--- config.mk ---
export PLATFORM = ihp-sg13g2
export DESIGN_NAME = load_store_drain_flat
export DESIGN_NICKNAME = d
export VERILOG_FILES = /design/src/rtl/load_store_drain_pkg.sv /design/src/rtl/load_store_drain_if.sv /design/src/rtl/load_store_drain_rise_detect.sv /design/src/rtl/load_store_drain.sv /design/src/flat_wrapper.sv
export SDC_FILE = /design/constraint.sdc
export NUM_CORES = 1
export LEC_CHECK = 0
export ABC_AREA = 0
export BUFFER_PORTS_ARGS = -buffer_cell sg13g2_buf_2
export CELL_PAD_IN_SITES_DETAIL_PLACEMENT = 0
export CELL_PAD_IN_SITES_GLOBAL_PLACEMENT = 2
export CORE_MARGIN = 18
export CORE_UTILIZATION = 33
export DETAILED_ROUTE_END_ITERATION = 6
export PLACE_DENSITY = 0.77
export SLEW_MARGIN = 20
export SYNTH_ARGS = -nofsm -noshare
export SYNTH_HDL_FRONTEND = slang
export SYNTH_SLANG_ARGS = --single-unit
export TNS_END_PERCENT = 1
--- constraint.sdc ---
create_clock -name clk -period 1.1 [get_ports clk]
set_input_delay 0.165 -clock clk [delete_from_list [all_inputs] [get_ports clk]]
set_output_delay 0.165 -clock clk [all_outputs]
set_load 0.02 [all_outputs]
--- src/rtl/load_store_drain_pkg.sv ---
// Shared types and defaults for the load/store volume pair.
// Drain side of the benchmark: state codes and default sizing.
package load_store_drain_pkg;
  localparam int DEF_N     = 17500;
  localparam int DEF_CBITS = 15;

  typedef logic [1:0] drain_state_t;

  localparam drain_state_t S_IDLE  = 2'd0;
  localparam drain_state_t S_DRAIN = 2'd1;
  localparam drain_state_t S_DONE  = 2'd2;
endpackage

--- src/rtl/load_store_drain_if.sv ---
// Downstream valid/ready channel carrying the remaining volume.
// The drain drives it as master; the consumer is the slave.
interface load_store_drain_if
  import load_store_drain_pkg::*;
#(
  parameter int CBITS = DEF_CBITS
) ();
  logic             valid;
  logic             ready;
  logic [CBITS-1:0] data;

  modport master (
    output valid,
    output data,
    input  ready
  );

  modport slave (
    input  valid,
    input  data,
    output ready
  );
endinterface

--- src/rtl/load_store_drain_rise_detect.sv ---
// Registered rising-edge detector on the loader full indication.
// full_q clears on reset, so a level held high through reset counts as an edge.
module load_store_drain_rise_detect (
  input  logic clk,
  input  logic rst,
  input  logic d_i,
  output logic rise_o
);
  logic full_q;
  logic rise_q;

  always_ff @(posedge clk) begin
    if (rst) begin
      full_q <= 1'b0;
      rise_q <= 1'b0;
    end else begin
      full_q <= d_i;
      rise_q <= d_i && !full_q;
    end
  end

  assign rise_o = rise_q;
endmodule

--- src/rtl/load_store_drain.sv ---
// Drains N units downstream per full edge, then pulses empty for one cycle.
// Edges arriving while busy only set the sticky overrun flag.
module load_store_drain
  import load_store_drain_pkg::*;
#(
  parameter int N     = DEF_N,
  parameter int CBITS = DEF_CBITS
) (
  input  logic                      clk,
  input  logic                      rst,
  input  logic                      full_i,
  load_store_drain_if.master        dn,
  output logic                      busy_o,
  output logic                      empty_pulse_o,
  output logic                      overrun_o,
  output logic [7:0]                drain_cnt_o
);
  if (N < 0 || N > (2 ** CBITS) - 1) begin : g_bad_n
    $error("load_store_drain: N does not fit in CBITS");
  end

  localparam logic [CBITS-1:0] NV  = CBITS'(N);
  localparam logic [CBITS-1:0] ONE = CBITS'(1);

  drain_state_t     state_q, state_d;
  logic [CBITS-1:0] vol_q, vol_d;
  logic             valid_q, valid_d;
  logic             busy_q, busy_d;
  logic             pulse_q, pulse_d;
  logic             ovr_q, ovr_d;
  logic [7:0]       cnt_q, cnt_d;
  logic             rise;
  logic             beat;

  load_store_drain_rise_detect u_rise (
    .clk    (clk),
    .rst    (rst),
    .d_i    (full_i),
    .rise_o (rise)
  );

  assign beat = valid_q && dn.ready;

  always_comb begin
    state_d = state_q;
    vol_d   = vol_q;
    valid_d = valid_q;
    busy_d  = busy_q;
    pulse_d = 1'b0;
    ovr_d   = ovr_q;
    cnt_d   = cnt_q;
    if (rise && state_q != S_IDLE) ovr_d = 1'b1;
    unique case (1'b1)
      (state_q == S_IDLE): begin
        if (rise) begin
          vol_d  = NV;
          busy_d = 1'b1;
          if (N == 0) begin
            state_d = S_DONE;
            pulse_d = 1'b1;
            cnt_d   = cnt_q + 8'd1;
          end else begin
            state_d = S_DRAIN;
            valid_d = 1'b1;
          end
        end
      end
      (state_q == S_DRAIN): begin
        if (beat) begin
          vol_d = vol_q - ONE;
          // last unit leaves on this edge
          if (vol_q == ONE) begin
            state_d = S_DONE;
            valid_d = 1'b0;
            pulse_d = 1'b1;
            cnt_d   = cnt_q + 8'd1;
          end
        end
      end
      (state_q == S_DONE): begin
        state_d = S_IDLE;
        busy_d  = 1'b0;
      end
      default: begin
        state_d = S_IDLE;
        valid_d = 1'b0;
        busy_d  = 1'b0;
      end
    endcase
  end

  always_ff @(posedge clk) begin
    if (rst) begin
      state_q <= S_IDLE;
      vol_q   <= '0;
      valid_q <= 1'b0;
      busy_q  <= 1'b0;
      pulse_q <= 1'b0;
      ovr_q   <= 1'b0;
      cnt_q   <= 8'd0;
    end else begin
      state_q <= state_d;
      vol_q   <= vol_d;
      valid_q <= valid_d;
      busy_q  <= busy_d;
      pulse_q <= pulse_d;
      ovr_q   <= ovr_d;
      cnt_q   <= cnt_d;
    end
  end

  assign dn.valid      = valid_q;
  assign dn.data       = vol_q;
  assign busy_o        = busy_q;
  assign empty_pulse_o = pulse_q;
  assign overrun_o     = ovr_q;
  assign drain_cnt_o   = cnt_q;

  p_stable: assert property (@(posedge clk) disable iff (rst)
    dn.valid && !dn.ready |=> dn.valid && $stable(dn.data));

  p_bound: assert property (@(posedge clk) disable iff (rst)
    dn.valid |-> (dn.data != '0 && dn.data <= NV));

`ifdef FORMAL
  a_ready: assume property (@(posedge clk) s_eventually dn.ready);
  a_full:  assume property (@(posedge clk)
    s_eventually (full_i && !$past(full_i)));
  p_live:  assert property (@(posedge clk)
    s_eventually (rst || empty_pulse_o));
`endif
endmodule

--- src/flat_wrapper.sv ---
// flat-port wrapper written by rule: the top's interface ports become plain ports
module load_store_drain_flat import load_store_drain_pkg::*;
#(
  parameter int N     = DEF_N,
  parameter int CBITS = DEF_CBITS
)
  (clk, rst, full_i, busy_o, empty_pulse_o, overrun_o, drain_cnt_o, dn_valid, dn_data, dn_ready);
  load_store_drain_if #(.CBITS(CBITS)) dn_i ();
  input  logic clk;
  input  logic rst;
  input  logic full_i;
  output logic busy_o;
  output logic empty_pulse_o;
  output logic overrun_o;
  output logic [7:0] drain_cnt_o;
  output wire logic [$bits(dn_i.valid)-1:0] dn_valid;
  output wire logic [$bits(dn_i.data)-1:0] dn_data;
  input wire logic [$bits(dn_i.ready)-1:0] dn_ready;
  assign dn_valid = dn_i.valid;
  assign dn_data = dn_i.data;
  assign dn_i.ready = dn_ready;
  load_store_drain #(.N(N), .CBITS(CBITS)) u_core (.clk(clk), .rst(rst), .full_i(full_i), .dn(dn_i), .busy_o(busy_o), .empty_pulse_o(empty_pulse_o), .overrun_o(overrun_o), .drain_cnt_o(drain_cnt_o));
endmodule
==> results of run 1 <==
==> final cells by class <==
type / instances / area, um2
multi-input cells: 117 / 1250
repair buffers: 68 / 601
tie cells: 31 / 225
flip-flops and latches: 31 / 1520
clock inverters: 1 / 5.44
clock buffers: 15 / 174
inverters: 3 / 16.3
fillers: 535 / 4570
==> where the power goes <==
group | switching [uW] | internal [uW]
Combinational | 196 | 133
Clock | 291 | 363
Sequential | 20.6 | 1590
Total | 507 | 2090
==> cells by family after synthesis <==
logic type	after synthesis	synth area share
AND/OR/NAND/NOR	77	0.263
flip-flops	31	0.537
other	1	0.00257
multiplexers	2	0.0128
XOR/XNOR	16	0.0821
buffers and inverters	10	0.0301
AO/OA/AOI/OAI	22	0.0725
==> cells in the final DEF (no fill, tap or decap), drive strengths merged <==
cell type | synthesis | routed
a21o | 1 | 1
a21oi | 14 | 14
a22oi | 1 | 1
and2 | 3 | 3
and3 | 2 | 2
and4 | 2 | 2
buf | 7 | 83
dfrbpq | 31 | 31
inv | 3 | 4
mux2 | 2 | 2
nand2 | 9 | 9
nand2b | 3 | 3
nand3 | 5 | 5
nand3b | 1 | 1
nand4 | 8 | 8
nor2 | 25 | 25
nor2b | 4 | 4
nor3 | 7 | 7
nor4 | 4 | 4
o21ai | 6 | 6
or3 | 3 | 3
or4 | 1 | 1
tiehi | 1 | 31
xnor2 | 6 | 6
xor2 | 10 | 10
==> repair_timing <==
action,in CTS,in global routing
gates resized for setup,1,5
hold endpoints to repair,0,0
endpoints found under the setup margin,4,17
pin swaps,1,6
setup buffers,1,2
==> sequential cells by signal, indices dropped and copies added (netlist names) <==
name,count
u_core.dn.data,15
u_core.drain_cnt_o,8
u_core.state_q,2
u_core.busy_o,1
u_core.dn.valid,1
u_core.empty_pulse_o,1
u_core.overrun_o,1
u_core.u_rise.full_q,1
u_core.u_rise.rise_o,1
==> metrics by stage <==
| step | TNS, ns | instances | setup WS [ns] | util | hold WS [ns] |
|---|---|---|---|---|---|
| after global placement | 0 | 247 | 0.00877 | 0.426 | 0.218 |
| after floorplan | -0.00810 | 189 | -0.00810 | - | 0.214 |
| final | -0.0181 | 266 | -0.0181 | 0.454 | 0.105 |
| after global routing | -0.807 | 266 | -0.0997 | 0.454 | 0.0821 |
| after CTS | 0 | 264 | 0.00298 | 0.448 | 0.0969 |
| after detailed placement | -0.0201 | 247 | -0.0107 | 0.426 | 0.217 |
==> routing by layer <==
layer,GRT usage,vias to the layer above,part of all wire
Metal1,-,754,-
Metal2,0.139,606,0.55
Metal3,0.0784,32,0.43
Metal4,0,0,0.019
Metal5,0,-,0
==> final timing paths <==
kind / startpoint / endpoint / slack [ns] / cells after the start
max reg2reg: u_core.dn.data[6] / u_core.drain_cnt_o[0] / -0.02 / 6
min reg2reg: u_core.u_rise.full_q / u_core.u_rise.rise_o / 0.23 / 1
min: full_i / u_core.u_rise.full_q / 0.10 / 2
max: u_core.dn.data[6] / u_core.drain_cnt_o[0] / -0.02 / 6
==> impl_metrics.json, run 1 <==
{
  "status": "finished, violations left",
  "violations": "setup timing",
  "finalHoldViolations": 0,
  "grt_pass1_wl_um": 9080,
  "fp.dieArea_um2": 16500,
  "num_vias": 1392,
  "drtPass1Iterations": 4,
  "max_slew_margin": 0.922,
  "viasPerCell": 5.23,
  "crit_type": "reg2reg",
  "seq_area_frac_synth": 0.537,
  "grt_pass1_vias": 1462,
  "drc_errors": 0,
  "layout.nets": 265,
  "die_y_um": 129,
  "cts_buffer_depth": 2,
  "startpoint_type": "flop",
  "worstPathArrival_ns": 1.22,
  "ant_nets": 0,
  "timing.final.crit_period_ns": 1.12,
  "synth.avg_cell_area_um2": 17.8,
  "ys_ff_latch": 31,
  "num_rows": 24,
  "synth_ff_type": "dfrbpq_1",
  "place_area_um2": 3560,
  "worstSkewPairLatency_ns": 0.23,
  "n_antenna_cell": 0,
  "cts_hold_buf": 0,
  "drt_iter0_drc": 81,
  "gp_congestion": 0.484,
  "area_delta_synth_final_pct": 34.2,
  "end_kind": "flop",
  "synth_top_cells_by_area": "dfrbpq_1, nor2_1, xor2_1",
  "crit_slowest_cell": "and4_2",
  "synth_commonest_cells": "dfrbpq_1, nor2_1, a21oi_1, xor2_1, nand2_1",
  "rsz0062_at_grt": "true",
  "cp_top_family": "simple AND/OR/NAND/NOR gates",
  "route.metal4.wl_um": 105,
  "cp.required_ns": 1.20,
  "coreArea_um2": 8360,
  "drv_fanout": 0,
  "antenna_found_initial": 0,
  "path_clk_slew_ns": 0.04,
  "yosys_warnings": 1,
  "cap_violations": 0,
  "cp.buffers_inverters": 1,
  "crit_fanout": 8,
  "critPathMaxStageDelay_ns": 0.29,
  "grt_max_degree": 9,
  "drt-total-wl_um": 5650,
  "dpl.hpwl_um": 4340,
  "p_leak_uw": 0.298,
  "max_freq_ghz": 0.894,
  "taps": 0,
  "cts_sinks": 31,
  "yosys.area.top_type": "dfrbpq_1",
  "wirelength_metal2_um": 3120,
  "fin_crit_sh": 1.02,
  "syn_area_um2": 2830,
  "ir_drop_mv": 7.60,
  "drive_gt1_frac": 0.237,
  "hold_class": "in2reg",
  "setup_slack_ns": -0.0181,
  "synth_top_cell_area_share": 0.537,
  "drv_slew": 0,
  "start_util": 0.338,
  "synth_most_common_cell": "dfrbpq_1",
  "worstMarginPinSlew_ns": 0.195,
  "detail_route.wl_per_cell_um": 21.2,
  "finalInstanceArea_um2": 3800,
  "h-tree-depth": 3,
  "yosysUniqueCellTypes": 30,
  "setup_viol": 1,
  "ios": 31,
  "io_buffers": 30,
  "dr_wl_metal3_um": 2420,
  "die_x_um": 129,
  "fin_skew_ns": 0.00788,
  "grt.total_usage": 0.0525,
  "root_buffer": "buf_4",
  "synth_cells": 159,
  "numCtsBuffers": 9,
  "power_uw": 2600,
  "cts_tree": "built",
  "crit_chain": "nor4_2 > and4_2 > buf_1 > nand3_1 > xor2_1 > nor2_1",
  "power.density_nw_per_um2": 684,
  "grt.overflow.total": 0
}
Power figures use the tool's default switching activity.
==> run 2, diff against run 1 <==
CORE_MARGIN = 22   (was 18)
==> run 2 against run 1 <==
The flow now finishes without violations. Clock-buffer cell count did not move. Combinational power rose by 1%. Global-route usage fell by 0.46 points. First-iteration DRC count fell by 33%. Via count fell by 2.3%. Maximum frequency rose by 3.6%. Worst hold slack did not move. Non-clock buffer count rose by 1. Flip-flop and latch count did not move. Die area rose by 13%. Core utilization rose by 0.26 points. Final area rose by 0.57%. Largest power group unchanged.
==> impl_metrics.json, run 2 (same netlist as run 1, synthesis figures left out) <==
{
  "status": "completed",
  "numCtsBuffers": 9,
  "drive_gt1_frac": 0.247,
  "max_slew_margin": 0.917,
  "grt_pass1_wl_um": 9420,
  "rsz0062_at_grt": "true",
  "cts_sinks": 31,
  "drv_slew": 0,
  "grt_pass1_vias": 1471,
  "fin_skew_ns": 0.00597,
  "layout.nets": 266,
  "largest_reg_flops": 15,
  "root_buffer": "buf_4",
  "cts_buffer_depth": 2,
  "hp-start": "full_i",
  "top_register": "u_core.dn.data",
  "cts_hold_buf": 0,
  "internal-power_uw": 2090,
  "r2r-start": "u_core.dn.data[6]",
  "grt.overflow.total": 0,
  "grt_max_degree": 9,
  "drtPass1Iterations": 4,
  "ir_drop_mv": 3.40,
  "crit_type": "reg2reg",
  "finalHoldViolations": 0,
  "cap_violations": 0,
  "timing.final.crit_period_ns": 1.08,
  "drv_fanout": 0,
  "clkPwrFrac": 0.250,
  "crit_fanout": 8,
  "io_buffers": 30,
  "fin_crit_sh": 0.981,
  "whs_ns": 0.105,
  "area_delta_synth_final_pct": 35.0,
  "ant_nets": 0,
  "crit_chain": "nor4_2 > and4_2 > buf_1 > and4_1 > o21ai_1",
  "viasPerCell": 5.09,
  "num_vias": 1360,
  "taps": 0,
  "h-tree-depth": 3,
  "cts_tree": "built",
  "path_clk_slew_ns": 0.04,
  "start_util": 0.338,
  "crit_slowest_cell": "and4_2",
  "hold_class": "in2reg",
  "antenna_found_initial": 0,
  "n_antenna_cell": 0,
  "num_rows": 24,
  "startpoint_type": "flop",
  "dpl.hpwl_um": 4600,
  "cp.required_ns": 1.20,
  "comb_power_share": 0.129,
  "ios": 31,
  "coreArea_um2": 8360,
  "p_sw_uw": 506,
  "die_x_um": 137,
  "drc_errors": 0,
  "grt.total_usage": 0.0479,
  "power.density_nw_per_um2": 681,
  "worstMarginPinSlew_ns": 0.209,
  "cp-startpoint": "u_core.dn.data[6]",
  "drt-total-wl_um": 5800,
  "max_freq_ghz": 0.926,
  "power_uw": 2600,
  "end_kind": "flop",
  "detail_route.wl_per_cell_um": 21.7,
  "critPathMaxStageDelay_ns": 0.27,
  "setup-tns-final_ns": 0,
  "fp.dieArea_um2": 18700,
  "die_y_um": 137,
  "setup_viol": 0,
  "drt_iter0_drc": 54,
  "layout_common_cells": "buf_1, buf_2, tiehi",
  "worstSkewPairLatency_ns": 0.23,
  "gp_congestion": 0.511,
  "p_leak_uw": 0.294,
  "pwr-share-seq": 0.622,
  "worstPathArrival_ns": 1.18,
  "switching_share": 0.195
}
[run 2: cell types whose count changed in the layout (fill, tap and decap cells not counted), sizes merged]
cell  change
buf       +1
[run 2: layer usage]
metal / track usage / routed length [um] / vias to the layer above
Metal1: - / - / 757
Metal2: 0.129 / 3290 / 592
Metal3: 0.0697 / 2460 / 11
Metal4: 0 / 43 / 0
Metal5: 0 / 0 / -
[run 2: final timing paths]
kind | cells after the start | end | slack [ns]
hold / removal | 2 | u_core.u_rise.full_q | 0.10
setup reg to reg | 5 | u_core.dn.valid | 0.02
hold reg to reg | 1 | u_core.u_rise.rise_o | 0.24
setup / recovery | 5 | u_core.dn.valid | 0.02
[run 2: repair_timing]
item,CTS,global route
endpoints found under the setup margin,6,22
setup buffers,2,2
pin swaps,1,11
gates resized for setup,2,8
[run 2: worst max-delay path, delay by kind of cell (launching register included)]
kind | cells | cell delay [ns]
AND/OR/NAND/NOR | 3 | 0.60
flip-flops | 1 | 0.19
AO/OA/AOI/OAI | 1 | 0.07
buffers and inverters | 1 | 0.10
[run 2: through the flow]
step / area, um2 / setup WS, ns / instances / utilization
5_1_grt: 3820 / -0.0654 / 267 / 0.457
2_1_floorplan: 3070 / -0.00810 / 189 / -
3_5_place_dp: 3560 / -0.0323 / 247 / 0.425
3_3_place_gp: 3560 / 0.00247 / 247 / 0.425
6_report: 3820 / 0.0205 / 267 / 0.457
4_1_cts: 3760 / -0.000640 / 265 / 0.450
[run 2: cell type report]
class | instances | area [um2]
Clock inverter | 1 | 5.44
Timing Repair Buffer | 69 | 606
Tie cell | 31 | 225
Sequential cell | 31 | 1530
Multi-Input combinational cell | 117 | 1260
Inverter | 3 | 16.3
Fill cell | 545 | 4540
Clock buffer | 15 | 174
[run 2: power groups by stage]
stage,sequential (uW),clock [uW],combinational (uW)
6_report,1620,648,334
5_1_grt,1620,732,370
4_1_cts,1610,674,328
2_1_floorplan,1670,0,163
3_3_place_gp,1630,0,316
3_5_place_dp,1630,0,319
==> run 3, diff against run 2 <==
CAP_MARGIN = 15   (was default)
CELL_PAD_IN_SITES_DETAIL_PLACEMENT = 1   (was 0)
==> run 3 against run 2 <==
The flow now finishes with violations (setup timing). Cell count decreased by 0.37%. Via count up 3.0%. Critical path depth unchanged. Die area unchanged. Sequential share of layout area grew 0.15 points. Critical path type unchanged.
==> impl_metrics.json, run 3 (same netlist as run 1, synthesis figures left out) <==
{
  "drv_slew": 0,
  "top_register": "u_core.dn.data",
  "crit_fanout": 8,
  "area_delta_synth_final_pct": 34.1,
  "root_buffer": "buf_4",
  "crit_chain": "nor4_2 > and4_2 > nand4_1 > xor2_1 > nor2_1",
  "ff2ff_path_depth": 5,
  "coreArea_um2": 8360,
  "layout_common_cells": "buf_2, buf_1, tiehi",
  "place_area_um2": 3560,
  "fin_crit_sh": 1.04,
  "drive_gt1_frac": 0.229,
  "worstPathArrival_ns": 1.25,
  "io_buffers": 30,
  "setup_slack_ns": -0.0456,
  "dr_wl_metal3_um": 2530,
  "violations": "setup timing",
  "crit_type": "reg2reg",
  "max_slew_margin": 0.910,
  "drc_errors": 0,
  "drt_iter0_drc": 71,
  "fp.dieArea_um2": 18700,
  "dpl.hpwl_um": 5070,
  "layout.nets": 265,
  "grt_pass1_wl_um": 9810,
  "critPathMaxStageDelay_ns": 0.29,
  "largest_reg_flops": 15,
  "power.density_nw_per_um2": 686,
  "n_antenna_cell": 0,
  "drtPass1Iterations": 4,
  "cts_hold_buf": 0,
  "r2r_slack_ns": -0.05,
  "max_freq_ghz": 0.873,
  "startpoint_type": "flop",
  "drv_fanout": 0,
  "grt_pass1_vias": 1497,
  "min_path_cells": 2,
  "wirelength_metal2_um": 3710,
  "num_rows": 24,
  "die_x_um": 137,
  "rsz0062_at_grt": "true",
  "crit_slowest_cell": "and4_2",
  "fill_cells": 609,
  "antenna_found_initial": 0,
  "finalHoldViolations": 0,
  "ant_nets": 0,
  "drt-total-wl_um": 6300,
  "ios": 31,
  "numCtsBuffers": 9,
  "route.metal4.wl_um": 57,
  "grt.overflow.total": 0,
  "cp.required_ns": 1.20,
  "start_util": 0.338,
  "grt_max_degree": 9,
  "cts_buffer_depth": 2,
  "end_kind": "flop",
  "path_clk_slew_ns": 0.04,
  "layout_commonest_cell": "buf_2",
  "cap_violations": 0,
  "h-tree-depth": 3,
  "cts_tree": "built",
  "fin_skew_ns": 0.00897,
  "die_y_um": 137,
  "timing.final.crit_period_ns": 1.15,
  "worstSkewPairLatency_ns": 0.23,
  "ir_drop_mv": 3.54,
  "num_vias": 1401,
  "cts_sinks": 31,
  "taps": 0,
  "setup_viol": 5,
  "finalInstanceArea_um2": 3790,
  "power_uw": 2600,
  "gp_congestion": 0.511,
  "worstMarginPinSlew_ns": 0.226,
  "p_leak_uw": 0.274,
  "hold_class": "in2reg",
  "detail_route.wl_per_cell_um": 23.7,
  "grt.total_usage": 0.0502,
  "status": "finished, violations left",
  "viasPerCell": 5.27
}
## run 3: routing by layer
metal,part of all wire,track usage
Metal2,0.59,0.139
Metal3,0.40,0.0703
Metal4,0.0091,0
Metal5,0,0
## run 3: area by class of cell
cell class                      instances  area [um2]  area share
Sequential cell                        31        1520       0.401
Multi-Input combinational cell        117        1250       0.330
Clock buffer                           15         174      0.0459
Tie cell                               31         225      0.0593
Timing Repair Buffer                   68         599       0.158
Clock inverter                          1        5.44     0.00143
Inverter                                3        16.3     0.00430
## run 3: where the power goes
group          internal (uW)  switching [uW]  total [uW]
combinational            134             200         335
sequential              1590            21.7        1610
clock                    363             290         653
total                   2090             512        2600
## run 3: worst paths after layout
kind                             start                     to
hold / removal                  full_i   u_core.u_rise.full_q
hold reg to reg   u_core.u_rise.full_q   u_core.u_rise.rise_o
setup reg to reg     u_core.dn.data[6]  u_core.drain_cnt_o[1]
setup / recovery     u_core.dn.data[6]  u_core.drain_cnt_o[1]
## run 3: timing repair
action,4_1_cts,5_1_grt
setup endpoints to repair,14,20
hold endpoints to repair,0,0
pin swaps,6,6
setup buffers,2,1
resized for setup,4,0
## run 3: per-stage QoR
step	worst slack (ns)	std cells	util	hold WS (ns)	TNS, ns
floorplan	-0.00810	189	-	0.214	-0.00810
global placement	0.00247	247	0.425	0.219	0
detailed placement	-0.0921	247	0.425	0.232	-0.332
CTS	-0.0330	265	0.451	0.0959	-0.0566
global route	-0.0928	266	0.454	0.0868	-0.872
finish	-0.0456	266	0.454	0.107	-0.0763
## run 3: worst max-delay path: cells and delay by family (launching register included)
| family | cells | cell delay [ns] |
|---|---|---|
| AND/OR/NAND/NOR | 4 | 0.69 |
| XOR/XNOR | 1 | 0.15 |
| flip-flops | 1 | 0.19 |
